===== src/rtl/sc_btn_pkg.sv =====
// Shared types and constants for the SC pushbutton conditioner.
// Imported by the debounce top and any board-input helpers.
package sc_btn_pkg;

  typedef enum logic [1:0] {
    IDLE        = 2'b00,
    PRESS_CHK   = 2'b01,
    HELD        = 2'b10,
    RELEASE_CHK = 2'b11
  } btn_state_e;

  localparam int DEBOUNCE_10MS_50MHZ = 500000;
  localparam int CNT_W_DEFAULT       = 24;

endpackage


===== src/rtl/sc_sync_2ff.sv =====
// Two-flop synchronizer for asynchronous board inputs.
// Both flops reset to RST_VAL so a released level is seen at reset.
module sc_sync_2ff #(
  parameter logic RST_VAL = 1'b1
) (
  input  logic clk,
  input  logic rst_n,
  input  logic d,
  output logic q
);

  logic meta_q;
  logic sync_q;

  always_ff @(posedge clk or negedge rst_n) begin
    if (!rst_n) begin
      meta_q <= RST_VAL;
      sync_q <= RST_VAL;
    end else begin
      meta_q <= d;
      sync_q <= meta_q;
    end
  end

  assign q = sync_q;

endmodule


===== src/rtl/sc_btn_debounce_pulse.sv =====
// Debounces an active-low pushbutton and emits one-cycle
// increment pulses, with optional auto-repeat while held.
module sc_btn_debounce_pulse
  import sc_btn_pkg::*;
#(
  parameter int DEBOUNCE_CYCLES = DEBOUNCE_10MS_50MHZ,
  parameter int REPEAT_PERIOD   = 0,
  parameter int CNT_W           = CNT_W_DEFAULT
) (
  input  logic       SC_BtnDEBOUNCE_CLOCK_50,
  input  logic       SC_BtnDEBOUNCE_RESET_InLow,
  input  logic       SC_BtnDEBOUNCE_button_InLow,
  input  logic       SC_BtnDEBOUNCE_enable_InHigh,
  output logic       SC_BtnDEBOUNCE_pulse_OutHigh,
  output logic       SC_BtnDEBOUNCE_level_OutHigh,
  output logic [1:0] SC_BtnDEBOUNCE_state_OutBUS
);

  localparam logic [CNT_W-1:0] DB_LAST =
    CNT_W'(DEBOUNCE_CYCLES - 1);
  localparam logic [CNT_W-1:0] RP_LAST =
    CNT_W'((REPEAT_PERIOD > 0) ? REPEAT_PERIOD - 1 : 0);
  localparam bit RP_EN = (REPEAT_PERIOD > 0);
  localparam logic [CNT_W-1:0] ONE = CNT_W'(1);

  logic clk;
  logic rst_n;
  logic sync_n;
  logic sync_pressed;
  logic fire;

  btn_state_e       state_q, state_d;
  logic [CNT_W-1:0] cnt_q, cnt_d;
  logic             pulse_q, pulse_d;
  logic             level_q, level_d;

  assign clk   = SC_BtnDEBOUNCE_CLOCK_50;
  assign rst_n = SC_BtnDEBOUNCE_RESET_InLow;

  sc_sync_2ff #(
    .RST_VAL (1'b1)
  ) u_sync (
    .clk   (clk),
    .rst_n (rst_n),
    .d     (SC_BtnDEBOUNCE_button_InLow),
    .q     (sync_n)
  );

  assign sync_pressed = ~sync_n;

  always_ff @(posedge clk or negedge rst_n) begin
    if (!rst_n) begin
      state_q <= IDLE;
      cnt_q   <= '0;
      pulse_q <= 1'b0;
      level_q <= 1'b0;
    end else begin
      state_q <= state_d;
      cnt_q   <= cnt_d;
      pulse_q <= pulse_d;
      level_q <= level_d;
    end
  end

  // One shared counter times both debounce windows and repeats.
  always_comb begin
    state_d = state_q;
    cnt_d   = cnt_q;
    fire    = 1'b0;
    unique case (state_q)
      IDLE: begin
        if (sync_pressed) begin
          state_d = PRESS_CHK;
          cnt_d   = '0;
        end
      end
      PRESS_CHK: begin
        if (!sync_pressed) begin
          state_d = IDLE;
        end else if (cnt_q == DB_LAST) begin
          state_d = HELD;
          cnt_d   = '0;
          fire    = 1'b1;
        end else begin
          cnt_d = cnt_q + ONE;
        end
      end
      HELD: begin
        if (!sync_pressed) begin
          state_d = RELEASE_CHK;
          cnt_d   = '0;
        end else if (RP_EN) begin
          if (cnt_q == RP_LAST) begin
            fire  = 1'b1;
            cnt_d = '0;
          end else begin
            cnt_d = cnt_q + ONE;
          end
        end else begin
          cnt_d = '0;
        end
      end
      RELEASE_CHK: begin
        if (sync_pressed) begin
          state_d = HELD;
          cnt_d   = '0;
        end else if (cnt_q == DB_LAST) begin
          state_d = IDLE;
          cnt_d   = '0;
        end else begin
          cnt_d = cnt_q + ONE;
        end
      end
      default: begin
        state_d = IDLE;
        cnt_d   = '0;
      end
    endcase
    pulse_d = fire & SC_BtnDEBOUNCE_enable_InHigh;
    level_d = (state_d == HELD) || (state_d == RELEASE_CHK);
  end

  assign SC_BtnDEBOUNCE_pulse_OutHigh = pulse_q;
  assign SC_BtnDEBOUNCE_level_OutHigh = level_q;
  assign SC_BtnDEBOUNCE_state_OutBUS  = state_q;

endmodule


===== config.mk =====
export PLATFORM = asap7
export DESIGN_NAME = sc_btn_debounce_pulse
export DESIGN_NICKNAME = d
export VERILOG_FILES = /design/src/rtl/sc_btn_pkg.sv /design/src/rtl/sc_sync_2ff.sv /design/src/rtl/sc_btn_debounce_pulse.sv
export SDC_FILE = /design/constraint.sdc
export NUM_CORES = 1
export LEC_CHECK = 0
export BUFFER_PORTS_ARGS = -buffer_cell BUFx2_ASAP7_75t_R
export CORE_AREA = 1 1 11.8 9.8
export CORNER = WC
export CTS_BUF_LIST = BUFx8_ASAP7_75t_R
export DETAILED_ROUTE_END_ITERATION = 7
export DIE_AREA = 0 0 12.8 10.8
export PLACE_DENSITY = 0.54
export SLEW_MARGIN = 5
export SYNTH_ARGS = -nofsm -noshare
export SYNTH_HDL_FRONTEND = slang
export SYNTH_SLANG_ARGS = --single-unit

===== constraint.sdc =====
# times in ps, capacitances in fF
create_clock -name SC_BtnDEBOUNCE_CLOCK_50 -period 434 [get_ports SC_BtnDEBOUNCE_CLOCK_50]
set_input_delay 86.8 -clock SC_BtnDEBOUNCE_CLOCK_50 [delete_from_list [all_inputs] [get_ports SC_BtnDEBOUNCE_CLOCK_50]]
set_output_delay 86.8 -clock SC_BtnDEBOUNCE_CLOCK_50 [all_outputs]
set_load 0.5 [all_outputs]

==> results of run 1 <==
==> cells in the mapped netlist <==
cell type    instances  area [um2]
AND3x1              10       0.875
OR2x2                3       0.262
OA31x2               5        1.09
AND4x1               5       0.510
AND5x1               6       0.700
OR4x1               10        1.02
NAND3x1              1       0.160
NAND2x1              1      0.0875
AND2x2               4       0.350
OA211x2              7       0.816
AO31x2               4       0.933
XOR2x2               2       0.321
OR5x1                3       0.350
NOR2x1               7       0.612
BUFx3               10       0.875
AOI211x1             6        1.05
MAJx2                2       0.262
AO211x2              3       0.700
OR3x1               13        1.14
NOR3x1               4       0.642
DFFASRHQNx1         29        11.0
INVx2                1      0.0583
BUFx6f               1       0.146
BUFx2                5       0.365
INVx1               21       0.919
AO21x1               4       0.350
XNOR2x2              2       0.321
OA21x2               5       0.510
TIEHIx1              1      0.0437
OAI21x1              5       0.583
==> cell usage in the layout, fill, tap and decap left out, drive strengths merged, types with 5 or more instances in the layout <==
master     netlist  routed
AND3            10      10
AND4             5       5
AND5             6       6
AOI211           6       6
BUF             16      31
DFFASRHQN       29      29
INV             22      25
NOR2             7       7
OA21             5       5
OA211            7       7
OA31             5       5
OAI21            5       5
OR3             13      13
OR4             10      10
TIEHI            1      29
==> through the flow <==
step | worst slack (ps) | util [%]
2_1_floorplan | -0.545 | -
3_3_place_gp | 32.3 | 33.1
3_5_place_dp | 32.3 | 33.1
4_1_cts | 31.0 | 34.2
5_1_grt | 18.0 | 34.2
6_report | 30.6 | 34.2
==> metal layers <==
metal | routed length (um) | track usage (%) | vias to the layer above
M1 | - | - | 712
M2 | 250 | 13.1 | 1057
M3 | 216 | 7.88 | 105
M4 | 46 | 1.64 | 10
M5 | 6 | 1.12 | 0
M6 | 0 | 0 | 0
M7 | 0 | 0 | -
==> logic make-up after synthesis <==
logic type      Yosys count  share of synthesized area (%)
xor+xnor                  4                           2.37
flops                    29                           40.6
simple gates             67                           24.8
buf+inv                  38                           8.73
fa+ha+maj                 2                          0.970
other cells               1                          0.162
compound gates           39                           22.3
==> final cells by class <==
class / instances / area (um2) / area share [%]
timing repair buffer: 26 / 1.97 / 6.20
inverter: 22 / 0.977 / 3.08
clock buffer: 5 / 0.875 / 2.76
sequential: 29 / 11.0 / 34.7
clock inverter: 3 / 0.131 / 0.414
tie: 29 / 1.27 / 4.00
tap: 64 / 1.87 / 5.88
multi-input combinational: 112 / 13.6 / 43.0
==> worst paths after layout <==
| check | start | end | slack, ps | depth (start not counted) |
|---|---|---|---|---|
| hold / removal | SC_BtnDEBOUNCE_button_InLow | u_sync.meta_q | 23 | 1 |
| setup reg to reg | cnt_q[9] | cnt_q[14] | 31 | 4 |
| hold reg to reg | u_sync.meta_q | u_sync.q | 68 | 1 |
| setup / recovery | cnt_q[9] | cnt_q[14] | 31 | 4 |
| max in group asynchronous | SC_BtnDEBOUNCE_RESET_InLow | cnt_q[13] | 272 | 2 |
| min in group asynchronous | SC_BtnDEBOUNCE_RESET_InLow | cnt_q[22] | 42 | 1 |
==> sequential cells by signal, indices dropped and copies added, names as in the netlist <==
name	cells
cnt_q	24
SC_BtnDEBOUNCE_state_OutBUS	1
SC_BtnDEBOUNCE_level_OutHigh	1
u_sync.meta_q	1
SC_BtnDEBOUNCE_pulse_OutHigh	1
u_sync.q	1
==> worst reg2reg max path: stages, from the launching register on <==
cell and delay (ps):
DFFASRHQNx1 117, OR4x1 93, OR2x2 64, OR4x1 71
AOI211x1 25
==> report_power, final <==
group / internal (uW) / switching, uW / leakage, uW
Combinational: 5.31 / 7.18 / 0.241
Sequential: 38.8 / 1.40 / 0.0550
Clock: 31.5 / 22.3 / 0.0176
Total: 75.6 / 30.9 / 0.313
==> results.md, run 1 <==
- Status: finished clean
- Post-route ant nets: 0
- Final worst path period need: 403 ps
- Fin area: ~32 um2
- Placed cells: 282
- Hold WS: 22.6 ps
- Buffers on Ports: 7
- Crit path max-delay family: simple AND/OR/NAND/NOR gates
- Core Area: 92.8 um2
- Arr. time, crit path: around 440 ps
- TritonCTS clock tree: built
- Gate Count Post-Synth: 180
- Max-Cap Viols: 0
- Max Slew Vio Count: 0
- Period utilization: just over 90%
- Total GRT Usage: 4.83%
- CTS root buf: BUFx8
- CP Data Required Time: 466 ps
- YS warnings: 1
- Layout filler cell count: roughly 440
- Initial Util: 29.1%
- Least-Margin Pin Slew: between 100 and 150 ps
- Crit-path most repeated cell: OR4x1
- Setup TNS: 0 ps
- RSZ-0062 raised after global routing: false
- Dpl cell area: 30.7 um2
- Max Fclk: 2480 MHz
- Leak: 0.313 uW
- Cell-by-cell trace of the critical path: OR4x1 > OR2x2 > OR4x1 > AOI211x1
- Pin count of the biggest net entering global routing: 21
- Clock skew: 2.64 ps
- Max incr delay on CP: 117 ps
- Die W: 12.8 um
- Sequential fraction of the synthesis area: between 40 and 50%
- Slowest CP cell: DFFASRHQNx1
- Total power: roughly 110 uW
- Startpoint types: flip-flop
- Final count of hold timing violations: 0
- Vias: approximately 1.9k
- Dpl hpwl: 387 um
- Number of vias per cell: 6.50
- WP buf/inv: 0
- Highest ir drop seen on vdd: 0.00169 V
- Post-Layout Cell Count: 290
- Slew headroom: 53.8%
- Clk buf depth: 2
- Post-CTS sizing: 0
- Vias in the first global route: 1641
- Row Count: 32
- Synth cell types: 30
- Mapped Avg Cell Area: 0.150 um2
- Layout cell share with drive strength beyond 1: a little under a third
- H-tree depth: 2
- GP Congestion: between 0.5 and 0.6
- Routed WL per cell: 1.79 um
- DIE HEIGHT: between 10 and 15 um
- Later-pin clock latency in the skew report: 66 ps
- Hold_buf cts: 0
- Remaining Overflow, GRT: 0
- I/O pins: 8
- Critical-path maximum fanout: 8
- Setup violations, final: 0
- Clock transition at path regs: 20 ps
- Area Growth Syn to Fin: 17.3%
- Setup CP Type: reg -> reg
- Total Wirelength: between 500 and 600 um
- Initial DRC Count: 23
- First-pass GRT wire length: between 800 and 900 um
- Clk sink count: 29
- Worst Hold Class: in -> reg
- Pwr per Cell Area: 3370 nW/um2
- N_diodes: 0
- Synthesized flop and latch total: 29
- Post-synthesis instance area: 27.0 um2
- DRC Markers: 0
- Die area: 138 um2
- Inserted Clock Buffers: 5
- Nets: 229
- Number of iterations in the first detailed-routing pass: 2
- Post-CTS setup buffers: 0
- Crit end category: flip-flop
(Power assumes the default switching activity.)
==> run 2, diff against run 1 <==
Settings changed: CORE_AREA 1 1 11.8 9.8 to 1 1 8.9 7.5, CTS_CLUSTER_DIAMETER from default to 15, DIE_AREA 0 0 12.8 10.8 to 0 0 9.9 8.5, PLACE_DENSITY 0.54 to 0.83.
==> run 2 against run 1 <==
Die area fell by 39%. Wire length fell by 4.6%. Register-to-register slack got worse by 6 ps. Cell count is 7.9% lower.
==> results.md, run 2 (synthesized netlist as in run 1, its figures left out) <==
- Clock skew: 2.59 ps (-0.0529 ps)
- Inserted Clock Buffers: 5 (unchanged)
- Setup CP Type: reg -> out
- Crit end category: output pin
- Later-pin clock latency in the skew report: 65 ps (about the same)
- Final count of hold timing violations: 0 (unchanged)
- Layout cell share with drive strength beyond 1: 29.9% (-0.67 points)
- Vias in the first global route: 1662 (+1.3%)
- Most frequent cells in the layout: DFFASRHQNx1 (29), TIEHIx1 (29), INVx1 (22), BUFx2 (22), OR3x1 (13)
- Dpl cell area: 29.8 um2 (-2.9%)
- Final Util: 63.6% (+29 points)
- Leak: 0.307 uW (-2.1%)
- Setup violations, final: 0 (unchanged)
- Die area: 84.2 um2 (-39%)
- N_diodes: 0 (unchanged)
- CP Data Required Time: 347 ps (-118 ps)
- M2 GRT Util: 18.6% (+5.5 points)
- Max Fclk: 2440 MHz (-1.7%)
- WP buf/inv: 2 (+2)
- Initial Util: 55.6% (+26 points)
- Clk sink count: 29 (unchanged)
- Clk buf depth: 2 (unchanged)
- Status: finished clean
- DIE HEIGHT: 8.50 um (-21%)
- Total Wirelength: 495 um (-4.6%)
- Reg-to-reg slack, setup: 25 ps (-6 ps)
- Min-delay src: SC_BtnDEBOUNCE_button_InLow
- Number of vias per cell: 7.04 (+8.3%)
- Least-Margin Pin Slew: 138 ps (-9.36 ps)
- TritonCTS clock tree: built
- Arr. time, crit path: 324 ps (-112 ps)
- Critical-path maximum fanout: 10 (+2)
- Area Growth Syn to Fin: 14.3%
- CP Launch Point: SC_BtnDEBOUNCE_level_OutHigh
- Post-route ant nets: 0 (unchanged)
- Nets: 225 (-1.7%)
- H-tree depth: 2 (unchanged)
- Highest ir drop seen on vdd: 0.00204 V (+21%)
- Max-Cap Viols: 0 (unchanged)
- Hold WS: 23.0 ps (+0.434 ps)
- Slowest CP cell: DFFASRHQNx1
- Max incr delay on CP: 143 ps (+26 ps)
- Cell-by-cell trace of the critical path: INVx1 > BUFx2
- GP Congestion: 0.575 (+2.3%)
- Routed WL per cell: 1.85 um (+3.6%)
- CTS root buf: BUFx8
- FF-to-FF Start: cnt_q[13]
- Row Count: 23 (-28%)
- Vias: 1879 (-0.27%)
- Post-CTS setup buffers: 0 (unchanged)
- Register Area: 11.0 um2 (unchanged)
- RSZ-0062 raised after global routing: false
- Multi-input gate area: 13.6 um2 (unchanged)
- Core Area: 48.6 um2 (-48%)
- Buffers on Ports: 7 (unchanged)
- Startpoint types: flip-flop
- Layout filler cell count: 254 (-42%)
- Top Usage Layer GRT: M2
- Dpl hpwl: 355 um (-8.1%)
- Pwr per Cell Area: 3580 nW/um2 (+6.4%)
- Fin area: 30.9 um2 (-2.5%)
- Initial DRC Count: 43 (+87%)
- DRC Markers: 0 (unchanged)
- Max Slew Vio Count: 0 (unchanged)
- Hold_buf cts: 0 (unchanged)
- I/O pins: 8 (unchanged)
- Clock transition at path regs: 19 ps (about the same)
- Remaining Overflow, GRT: 0 (unchanged)
- Post-Layout Cell Count: 267 (-7.9%)
- Slew headroom: 56.7% (+2.9 points)
- GR Util M4: 2.27% (+0.63 points)
- Post-CTS sizing: 0 (unchanged)
- M3 GRT Util: 14.6% (+6.8 points)
- Max FFs per register: 24 (unchanged)
- Number of iterations in the first detailed-routing pass: 3 (+1)
- Crit path max-delay family: flip-flops
- Largest Register: cnt_q
- Total GRT Usage: 7.66% (+2.8 points)
- Pin count of the biggest net entering global routing: 20 (-4.8%)
- Worst Hold Class: in -> reg
- Placed cells: 260 (-7.8%)
- Final worst path period need: 410 ps (+6.95 ps)
- Die W: 9.90 um (-23%)
- First-pass GRT wire length: 793 um (-4.7%)
- Period utilization: 94.6% (+1.6 points)
## run 2: changes by cell type in the layout (fill, tap and decap cells not counted), sizes merged
cell,before,now
INV,25,23
BUF,31,28
## run 2: final timing paths
kind | to | cells past startpoint
setup / recovery | SC_BtnDEBOUNCE_level_OutHigh | 2
hold / removal | u_sync.meta_q | 1
setup reg to reg | cnt_q[22] | 4
hold reg to reg | u_sync.q | 1
max in group asynchronous | cnt_q[9] | 2
min in group asynchronous | cnt_q[1] | 1
## run 2: power breakdown
| group | internal [uW] | switching (uW) | leakage, uW |
|---|---|---|---|
| combinational | 5.23 | 7.12 | 0.232 |
| sequential | 38.8 | 1.52 | 0.0550 |
| clock | 36.9 | 21.0 | 0.0202 |
## run 2: final cells by class
type,count,share of cell area [%]
tie cells,29,4.10
clock buffers,6,3.39
multi-input cells,112,44.1
flip-flops and latches,29,35.5
well taps,46,4.34
clock inverters,1,0.141
repair buffers,22,5.19
inverters,22,3.16
## run 2: layer usage
layer  part of all wire [%]  wire (um)  vias up
M5                      1.2          6        0
M1                        -          -      703
M7                        0          0        -
M2                       39        194     1052
M3                       48        236      115
M6                        0          0        0
M4                       12         57        9
## run 2: through the flow
step	setup TNS, ps	total power (uW)	setup WS (ps)
2_1_floorplan	-0.545	50.6	-0.545
3_3_place_gp	0	53.4	36.7
3_5_place_dp	0	53.7	31.6
4_1_cts	0	111	26.7
5_1_grt	0	115	15.2
6_report	0	111	23.6
==> run 3, diff against run 2 <==
Settings changed: CORE_AREA 1 1 8.9 7.5 to 1 1 8.6 7.3, DIE_AREA 0 0 9.9 8.5 to 0 0 9.6 8.3, PLACE_DENSITY 0.83 to 0.84, SYNTH_HIERARCHICAL from default to 1, SYNTH_MINIMUM_KEEP_SIZE from default to 0.
==> run 3 against run 2 <==
Combinational power up 16%. Critical endpoint is now cnt_q[18]. Setup slack got worse by 6.9 ps. Via count fell by 4.3%. Sequential power rose by 5.4%. Clock skew grew 0.29 ps. Critical path type is now reg -> reg. Sequential cell count stayed put. Synthesized area is 5.7% lower. Core utilization shrank 1.4 points.
==> results.md, run 3 <==
- Status: finished clean
- Sw frac: 29.0% (+2.3 points)
- Gate Count Post-Synth: 177 (-1.7%)
- H-tree depth: 2 (unchanged)
- Dominant cells by area after synthesis: DFFASRHQNx1 (43%), AND3x1 (5.1%), OA211x2 (4.1%)
- Place WS: 21.5 ps (-10.1 ps)
- First-pass GRT wire length: 746 um (-5.9%)
- Vias in the first global route: 1587 (-4.5%)
- Synthesized flop and latch total: 29 (unchanged)
- Sequential fraction of the synthesis area: 43.1% (+2.4 points)
- YS warnings: 33 (+32)
- Highest ir drop seen on vdd: 0.00138 V (-32%)
- Clk sink count: 29 (unchanged)
- Clk pwr share: 48.6% (-3.6 points)
- Clock transition at path regs: 20 ps (about the same)
- Count leader, synth: DFFASRHQNx1
- Post-CTS setup buffers: 0 (unchanged)
- Startpoint types: flip-flop
- Largest Register: cnt_q
- Flop pwr share: 38.3% (+1.9 points)
- M2 GRT Util: 17.5% (-1.1 points)
- P_sw: 32.3 uW (+9.0%)
- Pin count of the biggest net entering global routing: 30 (+50%)
- Area Growth Syn to Fin: 14.5%
- Max FFs per register: 24 (unchanged)
- RSZ-0062 raised after global routing: false
- Max incr delay on CP: 100 ps (-42 ps)
- Top Usage Layer GRT: M2
- TritonCTS clock tree: built
- Later-pin clock latency in the skew report: 65 ps (about the same)
- CTS root buf: BUFx8
- Total GRT Usage: 7.64% (-0.013 points)
- Routed WL per cell: 1.73 um (-6.7%)
- Total power: 111 uW (+0.38%)
- Synth top cells by count: DFFASRHQNx1 (29), AND3x1 (15), INVx1 (15)
- M3 GRT Util: 15.5% (+0.83 points)
- Final Util: 62.2% (-1.4 points)
- Leak: 0.292 uW (-4.7%)
- Total Wirelength: 460 um (-7.1%)
- Initial Util: 54.3% (-1.3 points)
- Max-Cap Viols: 0 (unchanged)
- Dominant cell type by area after synthesis: DFFASRHQNx1
- Clock skew: 2.88 ps (+0.293 ps)
- Nets: 223 (-0.89%)
- Setup violations, final: 0 (unchanged)
- Final worst path period need: 417 ps (+6.93 ps)
- Max Slew Vio Count: 0 (unchanged)
- Dpl hpwl: 343 um (-3.6%)
- Number of vias per cell: 6.76 (-4.0%)
- N_diodes: 0 (unchanged)
- Die area: 79.7 um2 (-5.3%)
- DIE HEIGHT: 8.30 um (-2.4%)
- Max Fclk: 2400 MHz (-1.7%)
- Number of iterations in the first detailed-routing pass: 3 (unchanged)
- Buffers on Ports: 7 (unchanged)
- Top_reg_cell synth: DFFASRHQNx1
- DRC Markers: 0 (unchanged)
- Inserted Clock Buffers: 5 (unchanged)
- Setup ws final: 16.7 ps (-6.93 ps)
- Vias: 1798 (-4.3%)
- Critical-path maximum fanout: 10 (unchanged)
- Period utilization: 96.1% (+1.6 points)
- Layout cell share with drive strength beyond 1: 29.5% (-0.32 points)
- Slowest CP cell: DFFASRHQNx1
- Post-synthesis instance area: 25.5 um2 (-5.7%)
- Share of the synthesized area in the top cell type: 43.1% (+2.4 points)
- GP Congestion: 0.546 (-5.0%)
- Arr. time, crit path: 454 ps (+131 ps)
- Crit end category: flip-flop
- I/O pins: 8 (unchanged)
- CP Data Required Time: 471 ps (+124 ps)
- Crit path max-delay family: simple AND/OR/NAND/NOR gates
- WP buf/inv: 1 (-1)
- Hold_buf cts: 0 (unchanged)
- Die W: 9.60 um (-3.0%)
- Clk buf depth: 2 (unchanged)
- Synth cell types: 29 (-3.3%)
- Slew headroom: 37.8% (-19 points)
- Initial DRC Count: 72 (+67%)
- Cell-by-cell trace of the critical path: INVx3 > AO211x2 > NOR2x1 > NAND2x1 > OA211x2
- Core Area: 46.9 um2 (-3.4%)
- Most frequent cells in the layout: DFFASRHQNx1 (29), TIEHIx1 (29), BUFx2 (24), INVx1 (16), AND3x1 (15)
- Post-route ant nets: 0 (unchanged)
- Post-CTS sizing: 0 (unchanged)
- Least-Margin Pin Slew: 199 ps (+60.7 ps)
- Mapped Avg Cell Area: 0.144 um2 (-4.1%)
- Remaining Overflow, GRT: 0 (unchanged)
- P_int: 78.7 uW (-2.8%)
- Setup CP Type: reg -> reg
- GR Util M4: 2.32% (+0.053 points)
- Setup TNS: 0 ps (unchanged)
- Final count of hold timing violations: 0 (unchanged)
- Row Count: 23 (unchanged)
- Comb pwr share: 13.1% (+1.8 points)
- Worst Hold Class: in -> reg
- Pwr per Cell Area: 3810 nW/um2 (+6.3%)
- Ys async rst share: 100% (unchanged)
run 3: area by class of cell:
type	instances	area (um2)
clock buffers	5	0.875
clock inverters	3	0.160
fillers	232	17.7
inverters	17	0.802
multi-input cells	113	12.0
flip-flops and latches	29	11.0
well taps	46	1.34
tie cells	29	1.27
repair buffers	24	1.75
run 3: power by group through the flow:
stage / clock [uW] / sequential, uW / combinational [uW]
finish: 54.0 / 42.6 / 14.6
global route: 57.1 / 42.7 / 15.4
CTS: 54.3 / 42.5 / 14.5
detailed placement: 0 / 43.3 / 14.4
global placement: 0 / 43.1 / 14.3
floorplan: 0 / 43.9 / 9.20
run 3: through the flow:
step | hold slack, ps | instance area, um2 | cells
final | 22.0 | 29.2 | 266
after global routing | 20.5 | 29.2 | 266
after CTS | 21.8 | 29.2 | 266
after detailed placement | 76.5 | 28.2 | 258
after global placement | 74.6 | 28.2 | 258
after floorplan | 44.0 | 26.7 | 204
run 3: path summary, 6_finish.rpt:
path	from	end	slack [ps]	cells past startpoint
max	u_sync/q	cnt_q[18]	17	5
max in group asynchronous	SC_BtnDEBOUNCE_RESET_InLow	u_sync/meta_q	290	1
min in group asynchronous	SC_BtnDEBOUNCE_RESET_InLow	cnt_q[1]	58	1
max reg2reg	u_sync/q	cnt_q[18]	17	5
min reg2reg	u_sync/meta_q	u_sync/q	76	1
min	SC_BtnDEBOUNCE_button_InLow	u_sync/meta_q	22	1
run 3: cell families (layout without fill, tap and decap cells):
group | Yosys count | after routing | share of synthesized area, %
AOI/OAI and AO/OA | 25 | 25 | 12.3
other | 2 | 29 | 0.343
and+or+nand+nor | 82 | 82 | 31.1
buffers and inverters | 33 | 49 | 9.49
adders and majority gates | 1 | 1 | 0.514
xor gates and xnor gates | 5 | 5 | 3.14
DFF | 29 | 29 | 43.1
run 3: worst reg2reg max path, stage by stage, from the launching register on:
cell         delay, ps
DFFASRHQNx1        100
INVx3               32
AO211x2             76
NOR2x1              74
NAND2x1             56
OA211x2             51
run 3: routing by layer:
metal	wire, um	share of wire [%]	vias up
M1	-	-	676
M4	43	9.3	10
M7	0	0	-
M5	7	1.5	0
M2	171	37	999
M6	0	0	0
M3	239	52	113
